This run uses the IHP SG13G2 PDK with a modified .lib file. The gates' delay, capacitance and power values were changed, so the results differ from those of the original IHP SG13G2. The other PDK files (.lef, .gds, wire RC) are unchanged.

==> src/rtl/alu_pkg.sv <==
// Shared definitions for the ALU execute slice: default width, opcodes,
// FSM state encoding and a small opcode-class helper.
package alu_pkg;

    localparam int ALU_XLEN = 32;

    localparam logic [2:0] ALU_ADD = 3'd0;
    localparam logic [2:0] ALU_SUB = 3'd1;
    localparam logic [2:0] ALU_AND = 3'd2;
    localparam logic [2:0] ALU_OR  = 3'd3;
    localparam logic [2:0] ALU_XOR = 3'd4;
    localparam logic [2:0] ALU_SLL = 3'd5;
    localparam logic [2:0] ALU_SRL = 3'd6;
    localparam logic [2:0] ALU_SRA = 3'd7;

    typedef enum logic [1:0] {
        ST_IDLE  = 2'd0,
        ST_SHIFT = 2'd1,
        ST_DONE  = 2'd2
    } state_t;

    function automatic logic is_shift_op(input logic [2:0] op);
        return (op == ALU_SLL) || (op == ALU_SRL) || (op == ALU_SRA);
    endfunction

endpackage

==> src/rtl/alu.sv <==
// Combinational ALU for the single-cycle ops (add/sub/and/or/xor).
// Shift opcodes produce 0 here; shifts are handled by alu_exec.
module alu
    import alu_pkg::*;
#(
    parameter int XLEN = ALU_XLEN
) (
    input  logic [XLEN-1:0] a,
    input  logic [XLEN-1:0] b,
    input  logic [2:0]      op,
    output logic [XLEN-1:0] out
);

    always_comb begin
        out = '0;
        case (op)
            ALU_ADD: out = a + b;
            ALU_SUB: out = a - b;
            ALU_AND: out = a & b;
            ALU_OR:  out = a | b;
            ALU_XOR: out = a ^ b;
            default: out = '0;
        endcase
    end

endmodule

==> src/rtl/alu_exec.sv <==
// ALU execute stage: valid/ready request in, registered result out, with a
// bit-serial shifter built only when ALU_EXEC_SHIFT_EN is defined.
module alu_exec
    import alu_pkg::*;
#(
    parameter int XLEN = ALU_XLEN
) (
    input  logic            clk,
    input  logic            rst,
    input  logic            in_valid,
    output logic            in_ready,
    input  logic [XLEN-1:0] in_a,
    input  logic [XLEN-1:0] in_b,
    input  logic [2:0]      in_op,
    output logic            out_valid,
    input  logic            out_ready,
    output logic [XLEN-1:0] out_result,
    output logic            out_illegal
);

    // Handshake: a transfer happens on a rising edge where valid and ready
    // are both high; out_* hold steady while out_valid is high and out_ready low.
    state_t            r_state;
    logic              r_out_valid;
    logic [XLEN-1:0]   r_result;
    logic              r_illegal;
    logic [XLEN-1:0]   w_alu_out;
    logic              w_accept;

    alu #(.XLEN(XLEN)) u_alu (
        .a   (in_a),
        .b   (in_b),
        .op  (in_op),
        .out (w_alu_out)
    );

    assign in_ready    = (r_state == ST_IDLE) || ((r_state == ST_DONE) && out_ready);
    assign w_accept    = in_valid && in_ready;
    assign out_valid   = r_out_valid;
    assign out_result  = r_result;
    assign out_illegal = r_illegal;

`ifdef ALU_EXEC_SHIFT_EN
    logic [4:0]      r_cnt;
    logic [XLEN-1:0] r_sh;
    logic [2:0]      r_op;
    logic [XLEN-1:0] w_sh_next;

    // One bit position per cycle; sra keeps re-copying the captured sign bit.
    always_comb begin
        w_sh_next = '0;
        case (r_op)
            ALU_SLL: w_sh_next = {r_sh[XLEN-2:0], 1'b0};
            ALU_SRL: w_sh_next = {1'b0, r_sh[XLEN-1:1]};
            default: w_sh_next = {r_sh[XLEN-1], r_sh[XLEN-1:1]};
        endcase
    end
`endif

    always_ff @(posedge clk) begin
        if (rst) begin
            r_state     <= ST_IDLE;
            r_out_valid <= 1'b0;
            r_result    <= '0;
            r_illegal   <= 1'b0;
`ifdef ALU_EXEC_SHIFT_EN
            r_cnt       <= '0;
            r_sh        <= '0;
            r_op        <= ALU_ADD;
`endif
        end else begin
            case (r_state)
                ST_IDLE, ST_DONE: begin
                    if (w_accept) begin
                        if (is_shift_op(in_op)) begin
`ifdef ALU_EXEC_SHIFT_EN
                            if (in_b[4:0] == 5'd0) begin
                                r_state     <= ST_DONE;
                                r_out_valid <= 1'b1;
                                r_result    <= in_a;
                                r_illegal   <= 1'b0;
                            end else begin
                                r_state     <= ST_SHIFT;
                                r_out_valid <= 1'b0;
                                r_sh        <= in_a;
                                r_cnt       <= in_b[4:0];
                                r_op        <= in_op;
                            end
`else
                            r_state     <= ST_DONE;
                            r_out_valid <= 1'b1;
                            r_result    <= '0;
                            r_illegal   <= 1'b1;
`endif
                        end else begin
                            r_state     <= ST_DONE;
                            r_out_valid <= 1'b1;
                            r_result    <= w_alu_out;
                            r_illegal   <= 1'b0;
                        end
                    end else if ((r_state == ST_DONE) && out_ready) begin
                        r_state     <= ST_IDLE;
                        r_out_valid <= 1'b0;
                    end
                end
`ifdef ALU_EXEC_SHIFT_EN
                ST_SHIFT: begin
                    r_sh  <= w_sh_next;
                    r_cnt <= r_cnt - 5'd1;
                    if (r_cnt == 5'd1) begin
                        r_state     <= ST_DONE;
                        r_out_valid <= 1'b1;
                        r_result    <= w_sh_next;
                        r_illegal   <= 1'b0;
                    end
                end
`endif
                default: begin
                    r_state     <= ST_IDLE;
                    r_out_valid <= 1'b0;
                end
            endcase
        end
    end

endmodule

==> config.mk <==
export PLATFORM = ihp-sg13g2
export DESIGN_NAME = alu_exec
export DESIGN_NICKNAME = d
export VERILOG_FILES = /design/src/rtl/alu_pkg.sv /design/src/rtl/alu.sv /design/src/rtl/alu_exec.sv
export SDC_FILE = /design/constraint.sdc
export NUM_CORES = 1
export LEC_CHECK = 0
export BUFFER_PORTS_ARGS = -buffer_cell sg13g2_buf_2
export CAP_MARGIN = 20
export CORE_ASPECT_RATIO = 1.25
export CORE_UTILIZATION = 35
export DETAILED_ROUTE_END_ITERATION = 8
export LIB_FILES = /design/modified/sg13g2_stdcell_typ_1p20V_25C.lib
export SLEW_MARGIN = 0
export SYNTH_ARGS = -nofsm -noshare
export SYNTH_HDL_FRONTEND = slang
export SYNTH_SLANG_ARGS = --single-unit
==> constraint.sdc <==
create_clock -name clk -period 11.7 [get_ports clk]
set_input_delay 1.755 -clock clk [delete_from_list [all_inputs] [get_ports clk]]
set_output_delay 1.755 -clock clk [all_outputs]
set_load 0.02 [all_outputs]
==> ihp-sg13g2_excerpts/config.mk <==
# Some lines of ihp-sg13g2/config.mk
# A value set with ?= is a default, which the design's own settings replace.
export DONT_USE_CELLS += \
sg13g2_lgcp_1 \
sg13g2_sighold \
sg13g2_slgcp_1 \
sg13g2_dfrbp_2
export IO_PLACER_V ?= Metal2
export IO_PLACER_H ?= Metal3
export MIN_ROUTING_LAYER    ?= Metal2
export MAX_ROUTING_LAYER    ?= Metal5
==> ihp-sg13g2_excerpts/tech.lef <==
# Some lines of ihp-sg13g2/lef/sg13g2_tech.lef
LAYER Metal1
  TYPE ROUTING ;
  DIRECTION HORIZONTAL ;
  PITCH 0.42 ;
  WIDTH 0.16 ;
END Metal1
LAYER Metal2
  TYPE ROUTING ;
  DIRECTION VERTICAL ;
  PITCH 0.48 ;
  WIDTH 0.20 ;
END Metal2
LAYER Metal3
  TYPE ROUTING ;
  DIRECTION HORIZONTAL ;
  PITCH 0.42 ;
  WIDTH 0.20 ;
END Metal3
LAYER Metal4
  TYPE ROUTING ;
  DIRECTION VERTICAL ;
  PITCH 0.48 ;
  WIDTH 0.20 ;
END Metal4
LAYER Metal5
  TYPE ROUTING ;
  DIRECTION HORIZONTAL ;
  PITCH 0.42 ;
  WIDTH 0.20 ;
END Metal5
# Some lines of ihp-sg13g2/lef/sg13g2_stdcell.lef
SITE CoreSite
  CLASS CORE ;
  SIZE 0.48 BY 3.78 ;
END CoreSite
==> ihp-sg13g2_excerpts/setRC.tcl <==
# Some lines of ihp-sg13g2/setRC.tcl
# Resistance in kohm and capacitance in pF, per um of wire. Final timing uses extracted values instead.
set_layer_rc -layer Metal2 -resistance 2.53519E-03 -capacitance 1.69121E-04
set_layer_rc -layer Metal3 -resistance 1.54329E-03 -capacitance 1.82832E-04
set_layer_rc -layer Metal4 -resistance 6.31424E-04 -capacitance 1.66454E-04
set_layer_rc -layer Metal5 -resistance 6.84051E-04 -capacitance 8.57431E-05
set_wire_rc -signal -resistance 2.07259E-03 -capacitance 1.73072E-04
set_wire_rc -clock -resistance 2.48603E-03 -capacitance 1.44812E-04
==> ihp-sg13g2_excerpts/modified/cells.lib <==
/* modified .lib (not the original values) */
/* An excerpt, not the whole library; the values are the modified ones that the flow read. It holds,
   for a selection of cell families, the type with the most instances after synthesis. It also
   covers part of the worst setup path after synthesis. Some of that path's arcs have their delay
   table, with only the index points near the path's slews and loads. Of an arc's conditions, only
   those that set its delay on the path are kept. The other tables are samples, cut to their first
   index points. Everything else is left out. */
/* /design/modified/sg13g2_stdcell_typ_1p20V_25C.lib (modified) */
library (sg13g2_stdcell_typ_1p20V_25C) {
  delay_model : table_lookup;
  capacitive_load_unit (1,pf);
  leakage_power_unit : "1pW";
  time_unit : "1ns";
  voltage_unit : "1V";
  input_threshold_pct_fall : 50;
  input_threshold_pct_rise : 50;
  nom_voltage : 1.2;
  output_threshold_pct_fall : 50;
  output_threshold_pct_rise : 50;
  slew_lower_threshold_pct_fall : 20;
  slew_lower_threshold_pct_rise : 20;
  slew_upper_threshold_pct_fall : 80;
  slew_upper_threshold_pct_rise : 80;
  power_lut_template (POWER_7x7ds1) {
    variable_1 : input_transition_time;
    variable_2 : total_output_net_capacitance;
  }
  lu_table_template (TIMING_DELAY_7x7ds1) {
    variable_1 : input_net_transition;
    variable_2 : total_output_net_capacitance;
  }
  power_lut_template (passive_POWER_7x1ds1) {
    variable_1 : input_transition_time;
  }
  cell (sg13g2_a21oi_1) {
    area : 9.072;
    cell_leakage_power : 149.965;
    pin (Y) {
      direction : "output";
      function : "!((A1*A2)+B1)";
      max_capacitance : 0.3;
    }
    pin (A1) {
      direction : "input";
      capacitance : 0.00412907;
    }
    pin (A2) {
      direction : "input";
      capacitance : 0.0041778;
    }
    pin (B1) {
      direction : "input";
      capacitance : 0.00394326;
    }
  }
  cell (sg13g2_a21oi_2) {
    area : 14.5152;
    pin (Y) {
      direction : "output";
      function : "!((A1*A2)+B1)";
      max_capacitance : 0.6;
      timing () {
        related_pin : "B1";
        timing_sense : negative_unate;
        timing_type : combinational;
        when : "(A1 * !A2)";
        cell_fall (TIMING_DELAY_7x7ds1) {
          index_1 ("0.0966, 0.174, 0.3294");
          index_2 ("0.001, 0.0468");
          values ( \
            "0.0520904, 0.158384", \
            "0.0657279, 0.203784", \
            "0.0822121, 0.271686" \
          );
        }
      }
    }
    pin (A1) {
      direction : "input";
      capacitance : 0.00796386;
    }
    pin (A2) {
      direction : "input";
      capacitance : 0.00832998;
    }
    pin (B1) {
      direction : "input";
      capacitance : 0.00772695;
    }
  }
  cell (sg13g2_and2_1) {
    area : 9.072;
    cell_leakage_power : 180.269;
    pin (X) {
      direction : "output";
      function : "(A*B)";
      max_capacitance : 0.3;
    }
    pin (A) {
      direction : "input";
      capacitance : 0.00241543;
    }
    pin (B) {
      direction : "input";
      capacitance : 0.00240931;
    }
  }
  cell (sg13g2_and2_2) {
    area : 10.8864;
    pin (X) {
      direction : "output";
      function : "(A*B)";
      max_capacitance : 0.6;
      timing () {
        related_pin : "B";
        timing_sense : positive_unate;
        timing_type : combinational;
        cell_rise (TIMING_DELAY_7x7ds1) {
          index_1 ("0.3294, 0.6408");
          index_2 ("0.001, 0.0468");
          values ( \
            "0.299685, 0.438265", \
            "0.388593, 0.539641" \
          );
        }
      }
    }
    pin (A) {
      direction : "input";
      capacitance : 0.00241171;
    }
    pin (B) {
      direction : "input";
      capacitance : 0.00242556;
    }
  }
  cell (sg13g2_buf_1) {
    area : 7.2576;
    cell_leakage_power : 86.0473;
    pin (X) {
      direction : "output";
      function : "A";
      max_capacitance : 0.3;
    }
    pin (A) {
      direction : "input";
      capacitance : 0.00303294;
    }
  }
  cell (sg13g2_buf_16) {
    area : 45.36;
    pin (X) {
      direction : "output";
      function : "A";
      max_capacitance : 4.8;
      timing () {
        related_pin : "A";
        timing_sense : positive_unate;
        timing_type : combinational;
        cell_fall (TIMING_DELAY_7x7ds1) {
          index_1 ("0.0186, 0.0966");
          index_2 ("0.001, 0.3744");
          values ( \
            "0.0656478, 0.134742", \
            "0.104163, 0.174604" \
          );
        }
      }
    }
    pin (A) {
      direction : "input";
      capacitance : 0.0228469;
    }
  }
  cell (sg13g2_dfrbpq_1) {
    area : 48.9888;
    cell_leakage_power : 556.462;
    pin (Q) {
      direction : "output";
      function : "IQ";
      max_capacitance : 0.3;
      timing () {
        related_pin : "CLK";
        timing_sense : non_unate;
        timing_type : rising_edge;
        cell_rise (TIMING_DELAY_7x7ds1) {
          index_1 ("0.0186, 0.0966");
          index_2 ("0.001, 0.0234");
          values ( \
            "0.259478, 0.367783", \
            "0.321846, 0.431105" \
          );
        }
      }
    }
    pin (CLK) {
      direction : "input";
      capacitance : 0.0026312;
      internal_power () {
        rise_power (passive_POWER_7x1ds1) {
          index_1 ("0.0186, 0.0966");
          values ( \
            "0.0164597, 0.0158841" \
          );
        }
      }
    }
    pin (D) {
      direction : "input";
      capacitance : 0.00134864;
    }
    pin (RESET_B) {
      direction : "input";
      capacitance : 0.00483233;
    }
    ff (IQ,IQN) {
      clear : "RESET_B'";
      clocked_on : "CLK";
      next_state : "D";
    }
  }
  cell (sg13g2_inv_1) {
    area : 5.4432;
    cell_leakage_power : 69.9336;
    pin (Y) {
      direction : "output";
      function : "!(A)";
      max_capacitance : 0.3;
      timing () {
        related_pin : "A";
        timing_sense : negative_unate;
        timing_type : combinational;
        cell_rise (TIMING_DELAY_7x7ds1) {
          index_1 ("0.0186, 0.0966");
          index_2 ("0.001, 0.0234, 0.039");
          values ( \
            "0.0308471, 0.127345, 0.192206", \
            "0.0597501, 0.191068, 0.258513" \
          );
        }
      }
    }
    pin (A) {
      direction : "input";
      capacitance : 0.00289612;
    }
  }
  cell (sg13g2_mux2_1) {
    area : 18.144;
    cell_leakage_power : 280.826;
    pin (X) {
      direction : "output";
      function : "(!S*A0)+(S*A1)";
      max_capacitance : 0.3;
      timing () {
        related_pin : "S";
        timing_sense : negative_unate;
        timing_type : combinational;
        when : "(A0 * !A1)";
        cell_rise (TIMING_DELAY_7x7ds1) {
          index_1 ("0.0186, 0.0966");
          index_2 ("0.001, 0.0234");
          values ( \
            "0.174499, 0.279054", \
            "0.224783, 0.329496" \
          );
        }
      }
    }
    pin (A0) {
      direction : "input";
      capacitance : 0.00333666;
    }
    pin (A1) {
      direction : "input";
      capacitance : 0.00346153;
    }
    pin (S) {
      direction : "input";
      capacitance : 0.00606037;
    }
  }
  cell (sg13g2_nand2_1) {
    area : 7.2576;
    cell_leakage_power : 70.6837;
    pin (Y) {
      direction : "output";
      function : "!(A*B)";
      max_capacitance : 0.3;
    }
    pin (A) {
      direction : "input";
      capacitance : 0.00409802;
    }
    pin (B) {
      direction : "input";
      capacitance : 0.00422893;
    }
  }
  cell (sg13g2_nand3_1) {
    area : 9.072;
    pin (Y) {
      direction : "output";
      function : "!(A*B*C)";
      max_capacitance : 0.3;
      timing () {
        related_pin : "A";
        timing_sense : negative_unate;
        timing_type : combinational;
        cell_fall (TIMING_DELAY_7x7ds1) {
          index_1 ("0.0186, 0.0966");
          index_2 ("0.001, 0.0234, 0.039");
          values ( \
            "0.0509583, 0.209082, 0.317035", \
            "0.0805279, 0.251814, 0.360382" \
          );
        }
      }
    }
    pin (A) {
      direction : "input";
      capacitance : 0.00408927;
    }
    pin (B) {
      direction : "input";
      capacitance : 0.00427348;
    }
    pin (C) {
      direction : "input";
      capacitance : 0.00423042;
    }
  }
  cell (sg13g2_nor2_1) {
    area : 7.2576;
    cell_leakage_power : 129.361;
    pin (Y) {
      direction : "output";
      function : "!(A+B)";
      max_capacitance : 0.3;
    }
    pin (A) {
      direction : "input";
      capacitance : 0.0035576;
    }
    pin (B) {
      direction : "input";
      capacitance : 0.0034153;
    }
  }
  cell (sg13g2_nor4_2) {
    area : 21.7728;
    pin (Y) {
      direction : "output";
      function : "!(A+B+C+D)";
      max_capacitance : 0.6;
      timing () {
        related_pin : "A";
        timing_sense : negative_unate;
        timing_type : combinational;
        cell_rise (TIMING_DELAY_7x7ds1) {
          index_1 ("0.0186, 0.0966");
          index_2 ("0.001, 0.0468");
          values ( \
            "0.182375, 0.633227", \
            "0.224122, 0.675877" \
          );
        }
      }
    }
    pin (A) {
      direction : "input";
      capacitance : 0.00673789;
    }
    pin (B) {
      direction : "input";
      capacitance : 0.00668908;
    }
    pin (C) {
      direction : "input";
      capacitance : 0.00663631;
    }
    pin (D) {
      direction : "input";
      capacitance : 0.00647474;
    }
  }
  cell (sg13g2_o21ai_1) {
    area : 9.072;
    cell_leakage_power : 97.5128;
    pin (Y) {
      direction : "output";
      function : "!((A1+A2)*B1)";
      max_capacitance : 0.3;
      timing () {
        related_pin : "A1";
        timing_sense : negative_unate;
        timing_type : combinational;
        cell_rise (TIMING_DELAY_7x7ds1) {
          index_1 ("0.0186, 0.0966, 0.174");
          index_2 ("0.001, 0.0234");
          values ( \
            "0.070852, 0.237045", \
            "0.101069, 0.271394", \
            "0.120717, 0.300791" \
          );
        }
      }
      internal_power () {
        related_pin : "B1";
        rise_power (POWER_7x7ds1) {
          index_1 ("0.0186, 0.0966");
          index_2 ("0.001, 0.0234");
          values ( \
            "0.0034868, 0.00454417", \
            "0.00317104, 0.00405822" \
          );
        }
      }
    }
    pin (A1) {
      direction : "input";
      capacitance : 0.003911;
    }
    pin (A2) {
      direction : "input";
      capacitance : 0.0038751;
    }
    pin (B1) {
      direction : "input";
      capacitance : 0.00372317;
    }
  }
  cell (sg13g2_or2_1) {
    area : 9.072;
    cell_leakage_power : 156.257;
    pin (X) {
      direction : "output";
      function : "(A+B)";
      max_capacitance : 0.3;
    }
    pin (A) {
      direction : "input";
      capacitance : 0.00308594;
    }
    pin (B) {
      direction : "input";
      capacitance : 0.0028714;
    }
  }
  cell (sg13g2_or4_1) {
    area : 14.5152;
    pin (X) {
      direction : "output";
      function : "(A+B+C+D)";
      max_capacitance : 0.3;
      timing () {
        related_pin : "A";
        timing_sense : positive_unate;
        timing_type : combinational;
        cell_fall (TIMING_DELAY_7x7ds1) {
          index_1 ("0.0966, 0.174, 0.3294");
          index_2 ("0.001, 0.0234, 0.039");
          values ( \
            "0.357017, 0.503086, 0.57328", \
            "0.38875, 0.535871, 0.605474", \
            "0.436088, 0.586826, 0.657641" \
          );
        }
      }
    }
    pin (A) {
      direction : "input";
      capacitance : 0.00323481;
    }
    pin (B) {
      direction : "input";
      capacitance : 0.00312144;
    }
    pin (C) {
      direction : "input";
      capacitance : 0.00308049;
    }
    pin (D) {
      direction : "input";
      capacitance : 0.00297786;
    }
  }
  cell (sg13g2_tiehi) {
    area : 7.2576;
    cell_leakage_power : 45.2916;
    pin (L_HI) {
      direction : "output";
      function : "1";
    }
  }
  cell (sg13g2_xnor2_1) {
    area : 14.5152;
    cell_leakage_power : 294.098;
    pin (Y) {
      direction : "output";
      function : "!(A^B)";
      max_capacitance : 0.3;
      timing () {
        related_pin : "A";
        timing_sense : non_unate;
        timing_type : combinational;
        cell_rise (TIMING_DELAY_7x7ds1) {
          index_1 ("0.0186, 0.0966");
          index_2 ("0.001, 0.0234");
          values ( \
            "0.0636434, 0.218106", \
            "0.0958672, 0.255742" \
          );
        }
      }
      internal_power () {
        related_pin : "B";
        rise_power (POWER_7x7ds1) {
          index_1 ("0.0186, 0.0966, 0.174");
          index_2 ("0.001, 0.0234");
          values ( \
            "0.0105002, 0.0104565", \
            "0.0100551, 0.0102632", \
            "0.0100624, 0.0102816" \
          );
        }
      }
    }
    pin (A) {
      direction : "input";
      capacitance : 0.00781429;
    }
    pin (B) {
      direction : "input";
      capacitance : 0.00707275;
    }
  }
}
# results with the modified .lib
The excerpt's cells in the synthesized netlist --
Instances and area:
- o21ai_1 | count 156, area 1415.2 um^2
- nor2_1 | count 94, area 682.2 um^2
- nand2_1 | count 85, area 616.9 um^2
- a21oi_1 | count 83, area 753.0 um^2
- buf_1 | count 66, area 479.0 um^2
- xnor2_1 | count 64, area 929.0 um^2
- dfrbpq_1 | count 34, area 1665.6 um^2
- inv_1 | count 30, area 163.3 um^2
- and2_1 | count 26, area 235.9 um^2
- nand3_1 | count 19, area 172.4 um^2
- or2_1 | count 17, area 154.2 um^2
- nor4_2 | count 4, area 87.1 um^2
- mux2_1 | count 4, area 72.6 um^2
- buf_16 | count 3, area 136.1 um^2
- or4_1 | count 2, area 29.0 um^2
- a21oi_2 | count 1, area 14.5 um^2
- and2_2 | count 1, area 10.9 um^2
- tiehi | count 1, area 7.3 um^2
- types not in the excerpt (24) | count 229, area 2904.1 um^2
- total | count 919, area 10528.2 um^2

Worst setup path after synthesis, arc by arc --
Ideal clock, no wire load.
Start of the path: kind input -> register, input arrival 1.7550 ns
Arc by arc:
- buf_16 | timing arc A to X, transitions fall to fall, input slew 0.0000 ns, fanout 10, load capacitance 0.0422 pF, cell delay 0.0641 ns, arrival at the output 1.8191 ns
- nor4_2 | timing arc A to Y, transitions fall to rise, input slew 0.0242 ns, fanout 9, load capacitance 0.0350 pF, cell delay 0.5202 ns, arrival at the output 2.3393 ns
- nand3_1 | timing arc B to Y, transitions rise to fall, input slew 0.5703 ns, fanout 4, load capacitance 0.0146 pF, cell delay 0.3311 ns, arrival at the output 2.6704 ns
- a221oi_1 | timing arc B2 to Y, transitions fall to rise, input slew 0.2470 ns, fanout 3, load capacitance 0.0139 pF, cell delay 0.3921 ns, arrival at the output 3.0625 ns
- and2_2 | timing arc B to X, transitions rise to rise, input slew 0.3363 ns, fanout 3, load capacitance 0.0091 pF, cell delay 0.3262 ns, arrival at the output 3.3887 ns
- and3_1 | timing arc C to X, transitions rise to rise, input slew 0.0756 ns, fanout 1, load capacitance 0.0040 pF, cell delay 0.2218 ns, arrival at the output 3.6104 ns
- a221oi_1 | timing arc C1 to Y, transitions rise to fall, input slew 0.0630 ns, fanout 2, load capacitance 0.0047 pF, cell delay 0.0659 ns, arrival at the output 3.6763 ns
- and4_1 | timing arc C to X, transitions fall to fall, input slew 0.1484 ns, fanout 1, load capacitance 0.0048 pF, cell delay 0.2306 ns, arrival at the output 3.9068 ns
- buf_4 | timing arc A to X, transitions fall to fall, input slew 0.0520 ns, fanout 5, load capacitance 0.0244 pF, cell delay 0.0986 ns, arrival at the output 4.0054 ns
- nor4_2 | timing arc C to Y, transitions fall to rise, input slew 0.0358 ns, fanout 2, load capacitance 0.0116 pF, cell delay 0.2633 ns, arrival at the output 4.2687 ns
- a21oi_2 | timing arc B1 to Y, transitions rise to fall, input slew 0.2824 ns, fanout 2, load capacitance 0.0082 pF, cell delay 0.1045 ns, arrival at the output 4.3732 ns
- a221oi_1 | timing arc A1 to Y, transitions fall to rise, input slew 0.1030 ns, fanout 1, load capacitance 0.0052 pF, cell delay 0.2304 ns, arrival at the output 4.6036 ns
- buf_4 | timing arc A to X, transitions rise to rise, input slew 0.1786 ns, fanout 7, load capacitance 0.0328 pF, cell delay 0.1774 ns, arrival at the output 4.7810 ns
- a221oi_1 | timing arc B2 to Y, transitions rise to fall, input slew 0.0577 ns, fanout 1, load capacitance 0.0032 pF, cell delay 0.0986 ns, arrival at the output 4.8797 ns
- or4_1 | timing arc A to X, transitions fall to fall, input slew 0.1217 ns, fanout 1, load capacitance 0.0048 pF, cell delay 0.3918 ns, arrival at the output 5.2715 ns
- buf_4 | timing arc A to X, transitions fall to fall, input slew 0.0811 ns, fanout 6, load capacitance 0.0269 pF, cell delay 0.1151 ns, arrival at the output 5.3866 ns
- a221oi_1 | timing arc C1 to Y, transitions fall to rise, input slew 0.0386 ns, fanout 1, load capacitance 0.0035 pF, cell delay 0.1147 ns, arrival at the output 5.5013 ns
- nor2b_1 | timing arc A to Y, transitions rise to fall, input slew 0.1580 ns, fanout 1, load capacitance 0.0060 pF, cell delay 0.1203 ns, arrival at the output 5.6216 ns
- mux2_1 | timing arc S to X, transitions fall to rise, input slew 0.0841 ns, fanout 1, load capacitance 0.0041 pF, cell delay 0.2314 ns, arrival at the output 5.8529 ns
- nand3_1 | timing arc A to Y, transitions rise to fall, input slew 0.0581 ns, fanout 1, load capacitance 0.0014 pF, cell delay 0.0686 ns, arrival at the output 5.9215 ns
At the end point: data arrival time 5.9215 ns, required time 11.4854 ns, setup slack 5.5639 ns

# results with the modified .lib
==> results.json <==
{
  "leakagePower_nw": 934,
  "powerDensity_nw_per_um2": 51.8,
  "critPathLaunchType": "input pin",
  "synth-seq-area-share_pct": 15.8,
  "track_usage_pct": 8.38,
  "comb_power_share_pct": 34.7,
  "finalSetupViolCount": 0,
  "die-area_sq_um": 43500,
  "grt_overflow_total": 0,
  "synthesis.area_sq_um": 10500,
  "power.switching_mw": 0.159,
  "clkLatencyLatePin_ns": 0.20,
  "synth_area_leader_cell": "dfrbpq_1",
  "numPortBuffers": 105,
  "tap_cells": 0,
  "yosys_warnings": 1,
  "root_buffer": "buf_8",
  "initial_utilization_pct": 36.0,
  "crit_fanout": 8,
  "rsz0062_at_grt": "false",
  "grt_pass1_wl_mm": 42.5,
  "required_ns": 11.68,
  "ys_top_cells_by_count": "o21ai_1, nor2_1, nand2_1",
  "worst_slack_ns": 4.57,
  "coreArea_sq_um": 29200,
  "pin_count": 106,
  "finClkSkew_ns": 0.00898,
  "final.setup.tns_ns": 0,
  "grt_pass1_vias": 6434,
  "pre_cts_slack_ns": 4.39,
  "routabilityCongestion": 0.493,
  "p_seq_share_pct": 42.8,
  "clock_sinks": 34,
  "yosysTopAreaCellShare_pct": 15.8,
  "p_int_mw": 0.435,
  "drc": 0,
  "antenna_found_initial": 0,
  "wl_per_cell_um": 26.2,
  "cts.clk_slew.worst_paths_ns": 0.03,
  "die_x_um": 190,
  "syn_area_per_cell_sq_um": 11.5,
  "grt_max_degree": 9,
  "critPathKind": "input pin to flop",
  "clock_power_share_pct": 22.5,
  "fillCellCount": 2014,
  "area_growth_pct": 9.03,
  "status": "finished, final reports clean",
  "crit_arrival_ns": 7.11,
  "relSlewSlack_pct": 64.3,
  "yosysMostFrequentCell": "o21ai_1",
  "drv_cap": 0,
  "dp_hpwl_mm": 22.9,
  "cts_made_buffers": 9,
  "netlist_instances": 919,
  "postCtsSetupBuffers": 0,
  "synth_flop_cell": "dfrbpq_1",
  "drt_iter0_markers": 478,
  "cts_tree": "done",
  "vdd_drop_max_mv": 1.85,
  "drive_above_1_share_pct": 12.9,
  "r2r_setup_slack_ns": 9.27,
  "final_nets": 1121,
  "yosysUniqueCellTypes": 42,
  "drv_fanout": 0,
  "worstMarginPinSlew_ns": 0.894,
  "hold_class": "flop to flop",
  "num_rows": 50,
  "clk_path_buf_depth": 2,
  "cp-end-kind": "flop",
  "hold_viol": 0,
  "cts_resized": 0,
  "synth-seq-cells": 34,
  "num_antenna_cells": 0,
  "p_sw_share_pct": 26.7,
  "finalCriticalPeriod_ns": 7.13,
  "vias_per_cell": 6.38,
  "drtAntennaViolNets": 0,
  "die_y_um": 229,
  "drt_pass1_iterations": 5,
  "htreeDepth": 3,
  "yosys-top-cells-area": "dfrbpq_1, o21ai_1, xnor2_1",
  "vias": 6729,
  "hold_buffers": 0,
  "drv_slew": 0,
  "routed_wl_mm": 27.6,
  "period_share_pct": 60.9,
  "fmax_mhz": 140
}
## final cells by class
| type | count | area (sq um) | area share (%) |
|---|---|---|---|
| Clock buffer | 9 | 212 | 1.85 |
| Clock inverter | 6 | 32.7 | 0.284 |
| Inverter | 32 | 178 | 1.55 |
| Multi-Input combinational cell | 764 | 7680 | 66.9 |
| Sequential cell | 34 | 1670 | 14.5 |
| Tie cell | 34 | 247 | 2.15 |
| Timing Repair Buffer | 175 | 1460 | 12.7 |
## kinds of logic after synthesis
| logic type | count (synthesis) | synth area share [%] |
|---|---|---|
| and+or+nand+nor | 354 | 29.5 |
| AOI/OAI and AO/OA | 306 | 28.9 |
| buffers and inverters | 120 | 11.1 |
| xor gates and xnor gates | 98 | 13.5 |
| DFF | 34 | 15.8 |
| muxes | 6 | 1.07 |
| other | 1 | 0.0689 |
## path summary, 6_finish.rpt
kind,startpoint,to,cells after the start
worst min-delay path,out_result[0]$_SDFFE_PP0P_,out_result[0]$_SDFFE_PP0P_,2
worst max-delay path,in_op[1],out_result[30]$_SDFFE_PP0P_,19
worst max register to register,r_state[1]$_SDFFE_PP0P_,out_result[14]$_SDFFE_PP0P_,9
worst min register to register,out_result[0]$_SDFFE_PP0P_,out_result[0]$_SDFFE_PP0P_,2
## metrics by stage
step | cells | power, mW | instance area [sq um] | hold WS [ns] | util (%)
detailed placement | 1039 | 0.462 | 11200 | 0.483 | 38.5
CTS | 1054 | 0.596 | 11500 | 0.496 | 39.3
global route | 1054 | 0.620 | 11500 | 0.521 | 39.3
finish | 1054 | 0.594 | 11500 | 0.491 | 39.3
global placement | 1039 | 0.460 | 11200 | 0.476 | 38.5
floorplan | 952 | 0.421 | 10800 | 0.555 | -
## sequential cells by signal, indices dropped and copies added, names as in the netlist
register	cells
out_illegal	1
out_result	32
r_state	1
## routing by layer
metal   up-vias  routed length [um]  GRT usage, %
Metal1     3434                   -             -
Metal2     3084               14500          21.4
Metal3      209               12100          13.0
Metal4        2                1100        0.0828
Metal5        -                  13             0
## worst max-delay path: stages
cell and delay [ns]:
buf_2 0.09, buf_1 0.20, or2_1 0.22, buf_1 0.21, o21ai_1 0.12, a221oi_1 0.40, a21oi_1 0.27, nor3_1 0.45
a221oi_1 0.24, and4_1 0.37, nor4_2 0.36, a21oi_2 0.13, a221oi_1 0.70, a221oi_1 0.33, or4_1 0.60, o21ai_1 0.21
nand4_1 0.18, nand3_1 0.10, nor2b_1 0.18
## power groups by stage
stage,clock [mW],sequential [mW],combinational [mW]
global route,0.141,0.255,0.223
CTS,0.136,0.255,0.205
global placement,0,0.257,0.203
finish,0.133,0.255,0.206
detailed placement,0,0.257,0.205
floorplan,0,0.261,0.159
## cells in the final DEF, fill, tap and decap left out, types with 15 or more instances in the layout
cell type	synthesis	layout
nand2_1	85	85
buf_1	66	70
a221oi_1	32	32
a21oi_1	83	83
nor3_1	30	30
nand3_1	19	19
and2_1	26	26
o21ai_1	156	156
inv_1	30	36
nor2b_1	17	17
or2_1	17	17
xor2_1	34	34
buf_2	1	105
xnor2_1	64	64
a22oi_1	19	19
nor2_1	94	94
tiehi	1	34
a21o_1	15	15
dfrbpq_1	34	34
Power figures use the tool's default switching activity.
